File: src/rtl/fg_prog_sequencer.sv
// Floating-gate programming sequencer for one analog island's TA2Cell array.
// Takes (row, col, target) entries and runs a measure/inject loop per device until the target is reached or the budget is spent.
module fg_prog_sequencer #(
  parameter int ROW_W         = 6,
  parameter int COL_W         = 4,
  parameter int CODE_W        = 10,
  parameter int PCNT_W        = 8,
  parameter int PULSE_CYCLES  = 100,
  parameter int SETTLE_CYCLES = 16,
  parameter int MAX_PULSES    = 255,
  parameter int MEAS_TIMEOUT  = 1023
) (
  input  logic              clk,
  input  logic              reset,
  input  logic              ent_valid,
  output logic              ent_ready,
  input  logic [ROW_W-1:0]  ent_row,
  input  logic [COL_W-1:0]  ent_col,
  input  logic [CODE_W-1:0] ent_target,
  input  logic              ent_last,
  input  logic              abort,
  output logic              meas_req,
  input  logic              meas_done,
  input  logic [CODE_W-1:0] meas_code,
  output logic              prog_mode,
  output logic [ROW_W-1:0]  row_addr,
  output logic [COL_W-1:0]  col_addr,
  output logic              drain_en,
  output logic              inj_pulse,
  output logic              res_valid,
  output logic              res_ok,
  output logic              res_timeout,
  output logic [PCNT_W-1:0] res_pulses,
  output logic              busy
);

  // One shared timer covers settle, pulse and measurement-timeout intervals.
  localparam int TMR_MAX_A = (PULSE_CYCLES > SETTLE_CYCLES) ? PULSE_CYCLES : SETTLE_CYCLES;
  localparam int TMR_MAX   = (TMR_MAX_A > MEAS_TIMEOUT) ? TMR_MAX_A : MEAS_TIMEOUT;
  localparam int TMR_W     = $clog2(TMR_MAX + 1);

  localparam logic [TMR_W-1:0]  SETTLE_LAST = TMR_W'(SETTLE_CYCLES - 1);
  localparam logic [TMR_W-1:0]  PULSE_LAST  = TMR_W'(PULSE_CYCLES - 1);
  localparam logic [TMR_W-1:0]  MEAS_LAST   = TMR_W'(MEAS_TIMEOUT - 1);
  localparam logic [PCNT_W-1:0] PCNT_BUDGET = PCNT_W'(MAX_PULSES);
  localparam logic [PCNT_W-1:0] PCNT_SAT    = '1;

  typedef enum logic [2:0] {
    IDLE,
    WAIT_ENT,
    SETTLE,
    MEAS,
    INJECT,
    RESULT
  } state_t;

  state_t             state;
  state_t             state_n;
  logic [TMR_W-1:0]   tmr;
  logic [PCNT_W-1:0]  pcnt;
  logic [CODE_W-1:0]  target;
  logic               last;
  logic               accept;
  logic               load_result;
  logic               result_ok;
  logic               result_timeout;

  // An abort in WAIT_ENT withdraws ready so a simultaneous offer is never taken.
  assign ent_ready = ~reset & ((state == IDLE) | ((state == WAIT_ENT) & ~abort));
  assign accept    = ent_valid & ent_ready;
  assign meas_req  = (state == MEAS);
  assign inj_pulse = (state == INJECT);
  assign busy      = (state != IDLE);
  assign res_valid = (state == RESULT) & ~abort;

  always_ff @(posedge clk or posedge reset) begin
    if (reset) state <= IDLE;
    else       state <= state_n;
  end

  always_comb begin
    state_n        = state;
    load_result    = 1'b0;
    result_ok      = 1'b0;
    result_timeout = 1'b0;
    case (state)
      IDLE, WAIT_ENT: if (accept) state_n = SETTLE;
      SETTLE:         if (tmr == SETTLE_LAST) state_n = MEAS;
      MEAS: begin
        if (meas_done) begin
          if (meas_code >= target) begin
            state_n     = RESULT;
            load_result = 1'b1;
            result_ok   = 1'b1;
          end else if (pcnt == PCNT_BUDGET) begin
            state_n     = RESULT;
            load_result = 1'b1;
          end else begin
            state_n = INJECT;
          end
        end else if (tmr == MEAS_LAST) begin
          state_n        = RESULT;
          load_result    = 1'b1;
          result_timeout = 1'b1;
        end
      end
      INJECT:  if (tmr == PULSE_LAST) state_n = SETTLE;
      RESULT:  state_n = last ? IDLE : WAIT_ENT;
      default: state_n = IDLE;
    endcase
    // Abort overrides any transition, including a measurement or result in the same cycle.
    if (abort && (state != IDLE)) begin
      state_n     = IDLE;
      load_result = 1'b0;
    end
  end

  always_ff @(posedge clk or posedge reset) begin
    if (reset) begin
      tmr         <= '0;
      pcnt        <= '0;
      target      <= '0;
      last        <= 1'b0;
      row_addr    <= '0;
      col_addr    <= '0;
      prog_mode   <= 1'b0;
      drain_en    <= 1'b0;
      res_ok      <= 1'b0;
      res_timeout <= 1'b0;
      res_pulses  <= '0;
    end else begin
      if ((state_n != state) || (state == IDLE) || (state == WAIT_ENT)) tmr <= '0;
      else                                                              tmr <= tmr + 1'b1;

      if (accept) begin
        row_addr  <= ent_row;
        col_addr  <= ent_col;
        target    <= ent_target;
        last      <= ent_last;
        pcnt      <= '0;
        prog_mode <= 1'b1;
        drain_en  <= 1'b1;
      end

      if ((state == INJECT) && (state_n == SETTLE) && (pcnt != PCNT_SAT)) pcnt <= pcnt + 1'b1;

      if (load_result) begin
        res_ok      <= result_ok;
        res_timeout <= result_timeout;
        res_pulses  <= pcnt;
        drain_en    <= 1'b0;
      end

      // prog_mode stays up between entries of a session and drops only after its last result.
      if ((state == RESULT) && (state_n == IDLE)) prog_mode <= 1'b0;

      if (abort && (state != IDLE)) begin
        prog_mode <= 1'b0;
        drain_en  <= 1'b0;
      end
    end
  end

endmodule
File: config.mk
export PLATFORM = ihp-sg13g2
export DESIGN_NAME = fg_prog_sequencer
export DESIGN_NICKNAME = d
export VERILOG_FILES = /design/src/rtl/fg_prog_sequencer.sv
export SDC_FILE = /design/constraint.sdc
export NUM_CORES = 1
export LEC_CHECK = 0
export BUFFER_PORTS_ARGS = -buffer_cell sg13g2_buf_1
export CAP_MARGIN = 30
export CORE_MARGIN = 25
export CORE_UTILIZATION = 55
export DETAILED_ROUTE_END_ITERATION = 8
export GPL_ROUTABILITY_DRIVEN = 0
export PLACE_DENSITY_LB_ADDON = 0.08
export REMOVE_ABC_BUFFERS = 1
export SETUP_SLACK_MARGIN = 0.5
export SLEW_MARGIN = 10
export SYNTH_ARGS = -nofsm -noshare
export SYNTH_HDL_FRONTEND = slang
export SYNTH_SLANG_ARGS = --single-unit
File: constraint.sdc
create_clock -name clk -period 3.14 [get_ports clk]
set_clock_uncertainty 0.1 [all_clocks]
set_input_delay 0.157 -clock clk [delete_from_list [all_inputs] [get_ports clk]]
set_output_delay 0.157 -clock clk [all_outputs]
set_load 0.02 [all_outputs]
==> results of run 1 <==
-- critical path, stage by stage (launching register included) --
cell and delay (ns):
dfrbpq_1 0.21, buf_1 0.14, nor2b_1 0.20, nand2_1 0.18, nor2_1 0.11, nand2_1 0.09
a21oi_2 0.11, buf_1 0.23, mux2_1 0.21
-- cell type report --
cell class / count / area, sq um
Timing Repair Buffer: 99 / 882
Clock buffer: 9 / 131
Clock inverter: 2 / 10.9
Inverter: 11 / 59.9
Sequential cell: 54 / 2650
Multi-Input combinational cell: 185 / 2080
Fill cell: 397 / 2680
-- where the power goes --
part,internal [mW],switching (mW)
sequential,1.16,0.0688
combinational,0.197,0.210
clock,0.108,0.138
-- final timing paths --
| path | start | to | slack (ns) | cells after the start |
|---|---|---|---|---|
| setup reg to reg | state[1] | res_pulses[0] | 1.44 | 8 |
| hold reg to reg | prog_mode | prog_mode | 0.21 | 2 |
| hold / removal | abort | state[2] | 0.01 | 2 |
| max in group asynchronous | reset | res_pulses[7] | 2.04 | 5 |
| min in group asynchronous | reset | tmr[8] | 0.17 | 2 |
| setup / recovery | state[1] | res_pulses[0] | 1.44 | 8 |
-- sequential cells by signal, indices dropped and copies added, names as in the netlist --
register,cells
res_timeout,1
pcnt,8
res_pulses,8
prog_mode,1
row_addr,6
last,1
drain_en,1
tmr,10
res_ok,1
col_addr,4
target,10
state,3
-- cell usage in the layout (no fill, tap or decap), types with 3 or more instances in the layout --
master / count
xnor2_1: 7
dlygate4sd3_1: 18
inv_1: 13
o21ai_1: 17
buf_4: 9
nand3_1: 5
buf_1: 81
a221oi_1: 5
xor2_1: 5
nor2b_1: 10
and2_1: 7
nand2b_1: 13
nand3b_1: 3
mux2_1: 30
a21oi_1: 10
nor3_1: 6
a21o_1: 9
or2_1: 3
nand4_1: 6
nand2_1: 18
dfrbpq_1: 54
nor2_1: 20
-- what timing repair did --
item,CTS,global route
hold buffers,10,8
endpoints found under the hold margin,10,8
setup buffers,0,0
-- cell families (layout without fill, tap and decap cells) --
| group | Yosys count | count (layout) |
|---|---|---|
| buffers and inverters | 20 | 121 |
| xor gates and xnor gates | 12 | 12 |
| and+or+nand+nor | 100 | 100 |
| AOI/OAI and AO/OA | 43 | 43 |
| DFF | 54 | 54 |
| muxes | 30 | 30 |
-- metal layers --
layer   track usage (%)  part of all wire (%)  vias up
Metal1                -                     -     1146
Metal2             15.2                    53      938
Metal3             9.41                    45       33
Metal4                0                   2.5        0
Metal5                0                     0        -
-- per-stage QoR --
step,area [sq um],instances,utilization (%)
after CTS,5680,352,66.9
final,5810,360,68.4
after floorplan,4780,250,-
after detailed placement,5370,331,63.3
after global placement,5370,331,63.3
after global routing,5810,360,68.4
==> out/results.txt, run 1 <==
fraction of layout cells with a size suffix above 1: 3.33%
simple-gate share of the synthesized area: 18.4%
synthesis-stage register bit count: 54
routed length per placed instance: 25.1 microns
endpoint class of the critical path: register
Starting DRT DRC Count: 76
Slew @ Worst Pin: 0.238 ns
Arr. time, crit path: 1.72 ns
Max-cap violations: 0
post-detailed-route DRC marker count: 0
root buf cell: buf_4
vias in the first global route: 2266
Post-DP HPWL: 7070 microns
Synth area leader: dfrbpq_1
Metal4 wire length: 226 microns
die width: 144 microns
Post-Syn Area: 4900 sq um
Hold Vio Cnt, Final: 0
clock slew at reported path FFs: 0.05 ns
grt ovf: 0
detailed-router iteration count before antenna repair: 4
Place WS: 1.44 ns
mux contribution to synthesized area: 11.1%
synthesized instance count: 259
CTS tree: built
die footprint: 20800 sq um
Metal3 WL post-DR: 4050 microns
Max Slew Vio Count: 0
top cells by area, synth: dfrbpq_1 (54%), mux2_1 (11%), o21ai_1 (3.1%)
Nets: 396
Leak: 202 nW
initial antenna violation count: 0
pins over their fanout limit: 0
Worst setup SP type: register
PortBufs: 62
Overall Power: 1.88 mW
yosys warns: 1
top cells by count, synth: dfrbpq_1 (54), mux2_1 (30), nor2_1 (20), nand2_1 (18), o21ai_1 (17)
largest net degree at the start of global routing: 9
Yosys top cell area share: 54.0%
post-route ant nets: 0
first-pass GRT wire length: 14300 microns
Max-slew headroom: 90.5%
Num CTS Buffers: 9
DIE HEIGHT: 144 microns
drt total wl: 9050 microns
antenna cells: 0
Syn Area/Cell: 18.9 sq um
Main synth FF type: dfrbpq_1
Initial Utilization: 57.7%
status: finished clean
H-tree Lvls: 3
final setup fails: 0
Tap Count: 0
cell with the most instances after synthesis: dfrbpq_1
RSZ-0062 raised after global routing: false
register area share after synthesis: 54.0%
clk sinks: 54
Hold Path Class: in -> reg
Vias: 2117
main combinational cell family by area after synthesis: simple AND/OR/NAND/NOR gates
PostCTS Resize Cnt: 0
xor/xnor share of the synthesized area: 3.56%
worst-skew pair later-pin latency: 0.23 ns
kind of critical path: reg -> reg
CTS Buffer Depth: 2
Tmin final: 1.70 ns
Distinct cells, synth: 29
Area growth syn-to-layout: 18.6%
core area: 8490 sq um
IO Count: 63
Compound-Gate Fraction of Synth Area: 9.33%
TNS Setup: 0 ns
Max IR drop VDD: 2.42 mV
Fmax: 588 MHz
Power per Cell Area: 324 nW/um^2
Crit Path Max Fanout: 8
GRT Overall Usage: 5.99%
Final Cycle Share: 54.2%
Required @ worst endpoint: 3.16 ns
via-per-instance ratio: 5.88
Metal2 wire length: 4780 microns
hold slack: 0.0140 ns
FP Rows: 24
Worst Slack Setup Final: 1.44 ns
(Power assumes the default switching activity.)
==> inputs of run 2 (changes only) <==
==> constraint.sdc (replaced) <==
create_clock -name clk -period 1.67 [get_ports clk]
set_clock_uncertainty 0.1 [all_clocks]
set_input_delay 0.0835 -clock clk [delete_from_list [all_inputs] [get_ports clk]]
set_output_delay 0.0835 -clock clk [all_outputs]
set_load 0.02 [all_outputs]
==> run 2 against run 1 <==
Net effect:
- design area rose by 16%
- non-clock buffer count rose by 67
- count of clock-buffer cells in the layout did not move
- clock power rose by 93%
- total power rose by 93%
- critical path type unchanged
- critical path depth rose by 5
- setup slack got worse by 1.2 ns
- critical endpoint is now tmr[9]
- first-iteration DRC count rose by 140%
- largest cell class unchanged
==> out/results.txt, run 2 (synthesis gave the netlist of run 1 again) <==
Arr. time, crit path: 1.42 ns
post-route ant nets: 0
PortBufs: 62
grt ovf: 0
vias in the first global route: 2501
Worst setup SP type: register
Worst Slack Setup Final: 0.260 ns
endpoint class of the critical path: register
CTS Buffer Depth: 2
drt total wl: 10800 microns
die footprint: 20800 sq um
detailed-router iteration count before antenna repair: 4
Post-DP HPWL: 6920 microns
# fillers: 336
most frequent cells in the layout: buf_1 (118), dfrbpq_1 (37), mux2_1 (30), dlygate4sd3_1 (22)
H-tree Lvls: 3
status: finished clean
pins over their fanout limit: 0
Area growth syn-to-layout: 37.2%
fraction of layout cells with a size suffix above 1: 20.6%
core area: 8490 sq um
Regs by FF count: target (10), tmr (10)
final core occ: 79.1%
first-pass GRT wire length: 15800 microns
Max Slew Vio Count: 0
kind of critical path: reg -> reg
FP Rows: 24
worst-skew pair later-pin latency: 0.24 ns
Slew @ Worst Pin: 0.231 ns
root buf cell: buf_4
IO Count: 63
via-per-instance ratio: 5.91
DIE HEIGHT: 144 microns
Place WS: 0.111 ns
most common cell after layout, fill and taps aside: buf_1
antenna cells: 0
Final Cycle Share: 84.4%
post-detailed-route DRC marker count: 0
GRT Overall Usage: 6.57%
Vias: 2523
clock slew at reported path FFs: 0.05 ns
Max IR drop VDD: 5.53 mV
Fmax: 709 MHz
initial antenna violation count: 0
Power per Cell Area: 540 nW/um^2
Initial Utilization: 57.7%
Max-cap violations: 0
final setup fails: 0
largest net degree at the start of global routing: 9
die width: 144 microns
RSZ-0062 raised after global routing: true
Starting DRT DRC Count: 183
Crit Path Max Fanout: 3
Required @ worst endpoint: 1.68 ns
Max-slew headroom: 90.8%
Hold Vio Cnt, Final: 0
routed length per placed instance: 25.4 microns
Nets: 463
Hold Path Class: in -> reg
Num CTS Buffers: 9
clk sinks: 54
Leak: 162 nW
Tap Count: 0
CTS tree: built
Tmin final: 1.41 ns
==> run 2: cell types whose count changed in the layout (fill, tap and decap cells not counted), moves of 4 or more <==
cell	change
buf_1	+37
dfrbpq_1	-17
dfrbpq_2	+17
buf_2	+14
nor2_1	-11
nor2_2	+11
buf_8	+8
dlygate4sd3_1	+4
nand2_1	-4
nand2_2	+4
nor3_1	-4
nor3_2	+4
==> run 2: per-stage QoR <==
| stage | instances | instance area, sq um | power [mW] | TNS, ns | hold WS [ns] |
|---|---|---|---|---|---|
| finish | 427 | 6720 | 3.63 | 0 | 0.0510 |
| global route | 427 | 6720 | 3.78 | 0 | 0.0399 |
| CTS | 410 | 6360 | 3.53 | 0 | 0.0284 |
| detailed placement | 334 | 5410 | 3.08 | 0 | 0.177 |
| global placement | 334 | 5410 | 3.07 | 0 | 0.173 |
| floorplan | 250 | 4780 | 2.83 | -38.40 | 0.0394 |
==> run 2: timing repair <==
action | in CTS | in global routing
gates resized for setup | 44 | 43
hold endpoints to repair | 22 | 0
setup endpoints to repair | 54 | 57
setup buffers | 43 | 17
pin swaps | 25 | 24
hold buffers | 22 | 0
==> run 2: final timing paths <==
check | startpoint | endpoint | cells after the start | slack (ns)
setup reg to reg | tmr[6] | tmr[9] | 13 | 0.26
setup / recovery | tmr[6] | tmr[9] | 13 | 0.26
hold / removal | meas_done | res_ok | 4 | 0.05
min in group asynchronous | reset | state[0] | 2 | 0.10
hold reg to reg | res_ok | res_ok | 2 | 0.21
max in group asynchronous | reset | res_pulses[3] | 5 | 0.74
==> run 2: layout make-up <==
cell class | instances | area [sq um] | share of cell area (%)
Timing Repair Buffer | 166 | 1620 | 24.1
Sequential cell | 54 | 2680 | 39.8
Clock buffer | 9 | 131 | 1.94
Clock inverter | 2 | 10.9 | 0.162
Inverter | 11 | 72.6 | 1.08
Multi-Input combinational cell | 185 | 2210 | 32.9
==> run 2: critical path: stages (launching register included) <==
cell      delay, ns
dfrbpq_2       0.20
nand4_1        0.15
buf_1          0.10
buf_1          0.06
buf_1          0.06
buf_1          0.06
buf_1          0.06
buf_1          0.07
buf_1          0.07
buf_1          0.07
buf_1          0.07
nor2b_1        0.07
xnor2_1        0.07
nor2_1         0.07
==> run 2: layer usage <==
| layer | wire [microns] | part of all wire, % | track usage (%) |
|---|---|---|---|
| Metal3 | 4500 | 42 | 9.85 |
| Metal2 | 5880 | 54 | 17.2 |
| Metal5 | 5 | 0.046 | 0 |
| Metal4 | 444 | 4.1 | 0.0859 |
==> run 2: where the power goes <==
group          internal (mW)  switching, mW
clock                  0.203          0.273
sequential              2.17          0.127
combinational          0.443          0.410
==> inputs of run 3 (changes only) <==
==> constraint.sdc (replaced) <==
create_clock -name clk -period 1.4 [get_ports clk]
set_clock_uncertainty 0.1 [all_clocks]
set_input_delay 0.07 -clock clk [delete_from_list [all_inputs] [get_ports clk]]
set_output_delay 0.07 -clock clk [all_outputs]
set_load 0.02 [all_outputs]
==> run 3 against run 2 <==
Net effect:
- routed wire length increased by 4.3%
- critical path type unchanged
- sequential share of layout area is 0.90 points lower
- clock power is 20% higher
- non-clock buffer count decreased by 6
- highest routed layer is now Metal4
==> out/results.txt, run 3 (synthesis gave the netlist of run 1 again) <==
status: finished clean
Critical path origin: state[1]
largest net degree at the start of global routing: 9
Metal2 wire length: 6350 microns
via-per-instance ratio: 5.95
RSZ-0062 raised after global routing: true
Power per Cell Area: 671 nW/um^2
CP top delay family: simple AND/OR/NAND/NOR gates
IO Count: 63
Required @ worst endpoint: 1.42 ns
Max IR drop VDD: 10.6 mV
drt total wl: 11300 microns
Max-slew headroom: 90.4%
Leak: 163 nW
Design Area, Final: 6840 sq um
Placed Cells: 349
Regs by FF count: target (10), tmr (10)
Post-DP HPWL: 7240 microns
Worst setup SP type: register
detailed-router iteration count before antenna repair: 4
most common cell after layout, fill and taps aside: buf_1
Final Cycle Share: 96.9%
GRT Max-Usage Layer: Metal2
antenna cells: 0
core area: 8490 sq um
Arr. time, crit path: 1.38 ns
Initial Utilization: 57.7%
Fmax: 737 MHz
Slew @ Worst Pin: 0.242 ns
CTS Buffer Depth: 2
most frequent cells in the layout: buf_1 (103), dfrbpq_1 (45), mux2_1 (30), dlygate4sd3_1 (21), buf_2 (18)
# fillers: 311
H-tree Lvls: 3
pins over their fanout limit: 0
worst-skew pair later-pin latency: 0.23 ns
CTS tree: built
die width: 144 microns
first-pass GRT wire length: 17300 microns
Tap Count: 0
Area growth syn-to-layout: 39.6%
hold slack: 0.0478 ns
fraction of layout cells with a size suffix above 1: 20.7%
post-detailed-route DRC marker count: 0
Num CTS Buffers: 9
Cell Area, Placed: 5560 sq um
Slowest cell on crit path: dfrbpq_2
Overall Power: 4.59 mW
GR Util Metal3: 10.5%
FP Rows: 24
TNS Setup: 0 ns
worst path buffer plus inverter count: 2
Hold Vio Cnt, Final: 0
clock slew at reported path FFs: 0.05 ns
Metal3 WL post-DR: 4580 microns
vias in the first global route: 2651
clk sinks: 54
critical path, cell by cell: nand2b_1, nor3_2, buf_1, o21ai_1, a21o_1, buf_1, o21ai_1, and2_1
die footprint: 20800 sq um
Max-cap violations: 0
GRT Overall Usage: 7.19%
Metal4 global-route usage: 0%
area of the multi-input gates: 2200 sq um
Metal4 wire length: 369 microns
CP peak stage delay: 0.22 ns
endpoint class of the critical path: register
final setup fails: 0
post-route ant nets: 0
Hold Path Class: in -> reg
Vias: 2505
DIE HEIGHT: 144 microns
FF/Latch Area: 2660 sq um
PortBufs: 62
Crit Path Max Fanout: 6
HP Start: meas_done
Max Slew Vio Count: 0
kind of critical path: reg -> reg
Nets: 457
Starting DRT DRC Count: 236
Tmin final: 1.36 ns
routed length per placed instance: 26.8 microns
GR Util Metal2: 19.2%
grt ovf: 0
RR Startpoint: state[1]
root buf cell: buf_4
initial antenna violation count: 0
final cell count without fillers: 421
[run 3: cell types whose count changed in the layout (fill, tap and decap cells not counted), sizes merged]
cell         previous run  this run
buf                   153       148
dlygate4sd3            22        21
[run 3: worst min-delay path: cells and delay by family]
| kind | cells | cell delay (ns) |
|---|---|---|
| compound gates | 2 | 0.11 |
| buf+inv | 1 | 0.11 |
| simple gates | 1 | 0.06 |
[run 3: area by class of cell]
type | instances | area share [%]
timing repair buffer | 160 | 25.7
multi-input combinational | 185 | 32.2
sequential | 54 | 38.9
inverter | 11 | 1.09
clock inverter | 2 | 0.159
clock buffer | 9 | 1.91
[run 3: per-layer routing]
| layer | up-vias | part of all wire, % |
|---|---|---|
| Metal1 | 1269 | - |
| Metal2 | 1160 | 56 |
| Metal3 | 76 | 41 |
| Metal4 | 0 | 3.3 |
| Metal5 | - | 0 |
[run 3: what timing repair did]
item                                    in CTS  in global routing
endpoints found under the setup margin      59                 65
setup buffers                               33                  7
endpoints found under the hold margin       21                  0
resized for setup                           71                 16
pin swaps                                   36                 10
hold buffers                                21                  0
cloned                                       0                  0
[run 3: path summary, 6_finish.rpt]
path / depth (start not counted) / endpoint / slack (ns)
setup reg to reg: 8 / pcnt[7] / 0.04
max in group asynchronous: 4 / pcnt[0] / 0.56
hold / removal: 4 / res_ok / 0.05
setup / recovery: 8 / pcnt[7] / 0.04
hold reg to reg: 2 / res_ok / 0.22
min in group asynchronous: 2 / state[0] / 0.09
[run 3: power by group]
part,switching (mW),internal [mW]
sequential,0.162,2.61
clock,0.331,0.242
combinational,0.583,0.663
total,1.08,3.51
[run 3: per-stage QoR]
stage	setup slack (ns)	utilization (%)
6_report	0.0437	80.5
5_1_grt	-0.0233	80.5
4_1_cts	0.0844	78.7
3_5_place_dp	0.0198	65.4
3_3_place_gp	0.0457	65.4
2_1_floorplan	-1.61	-
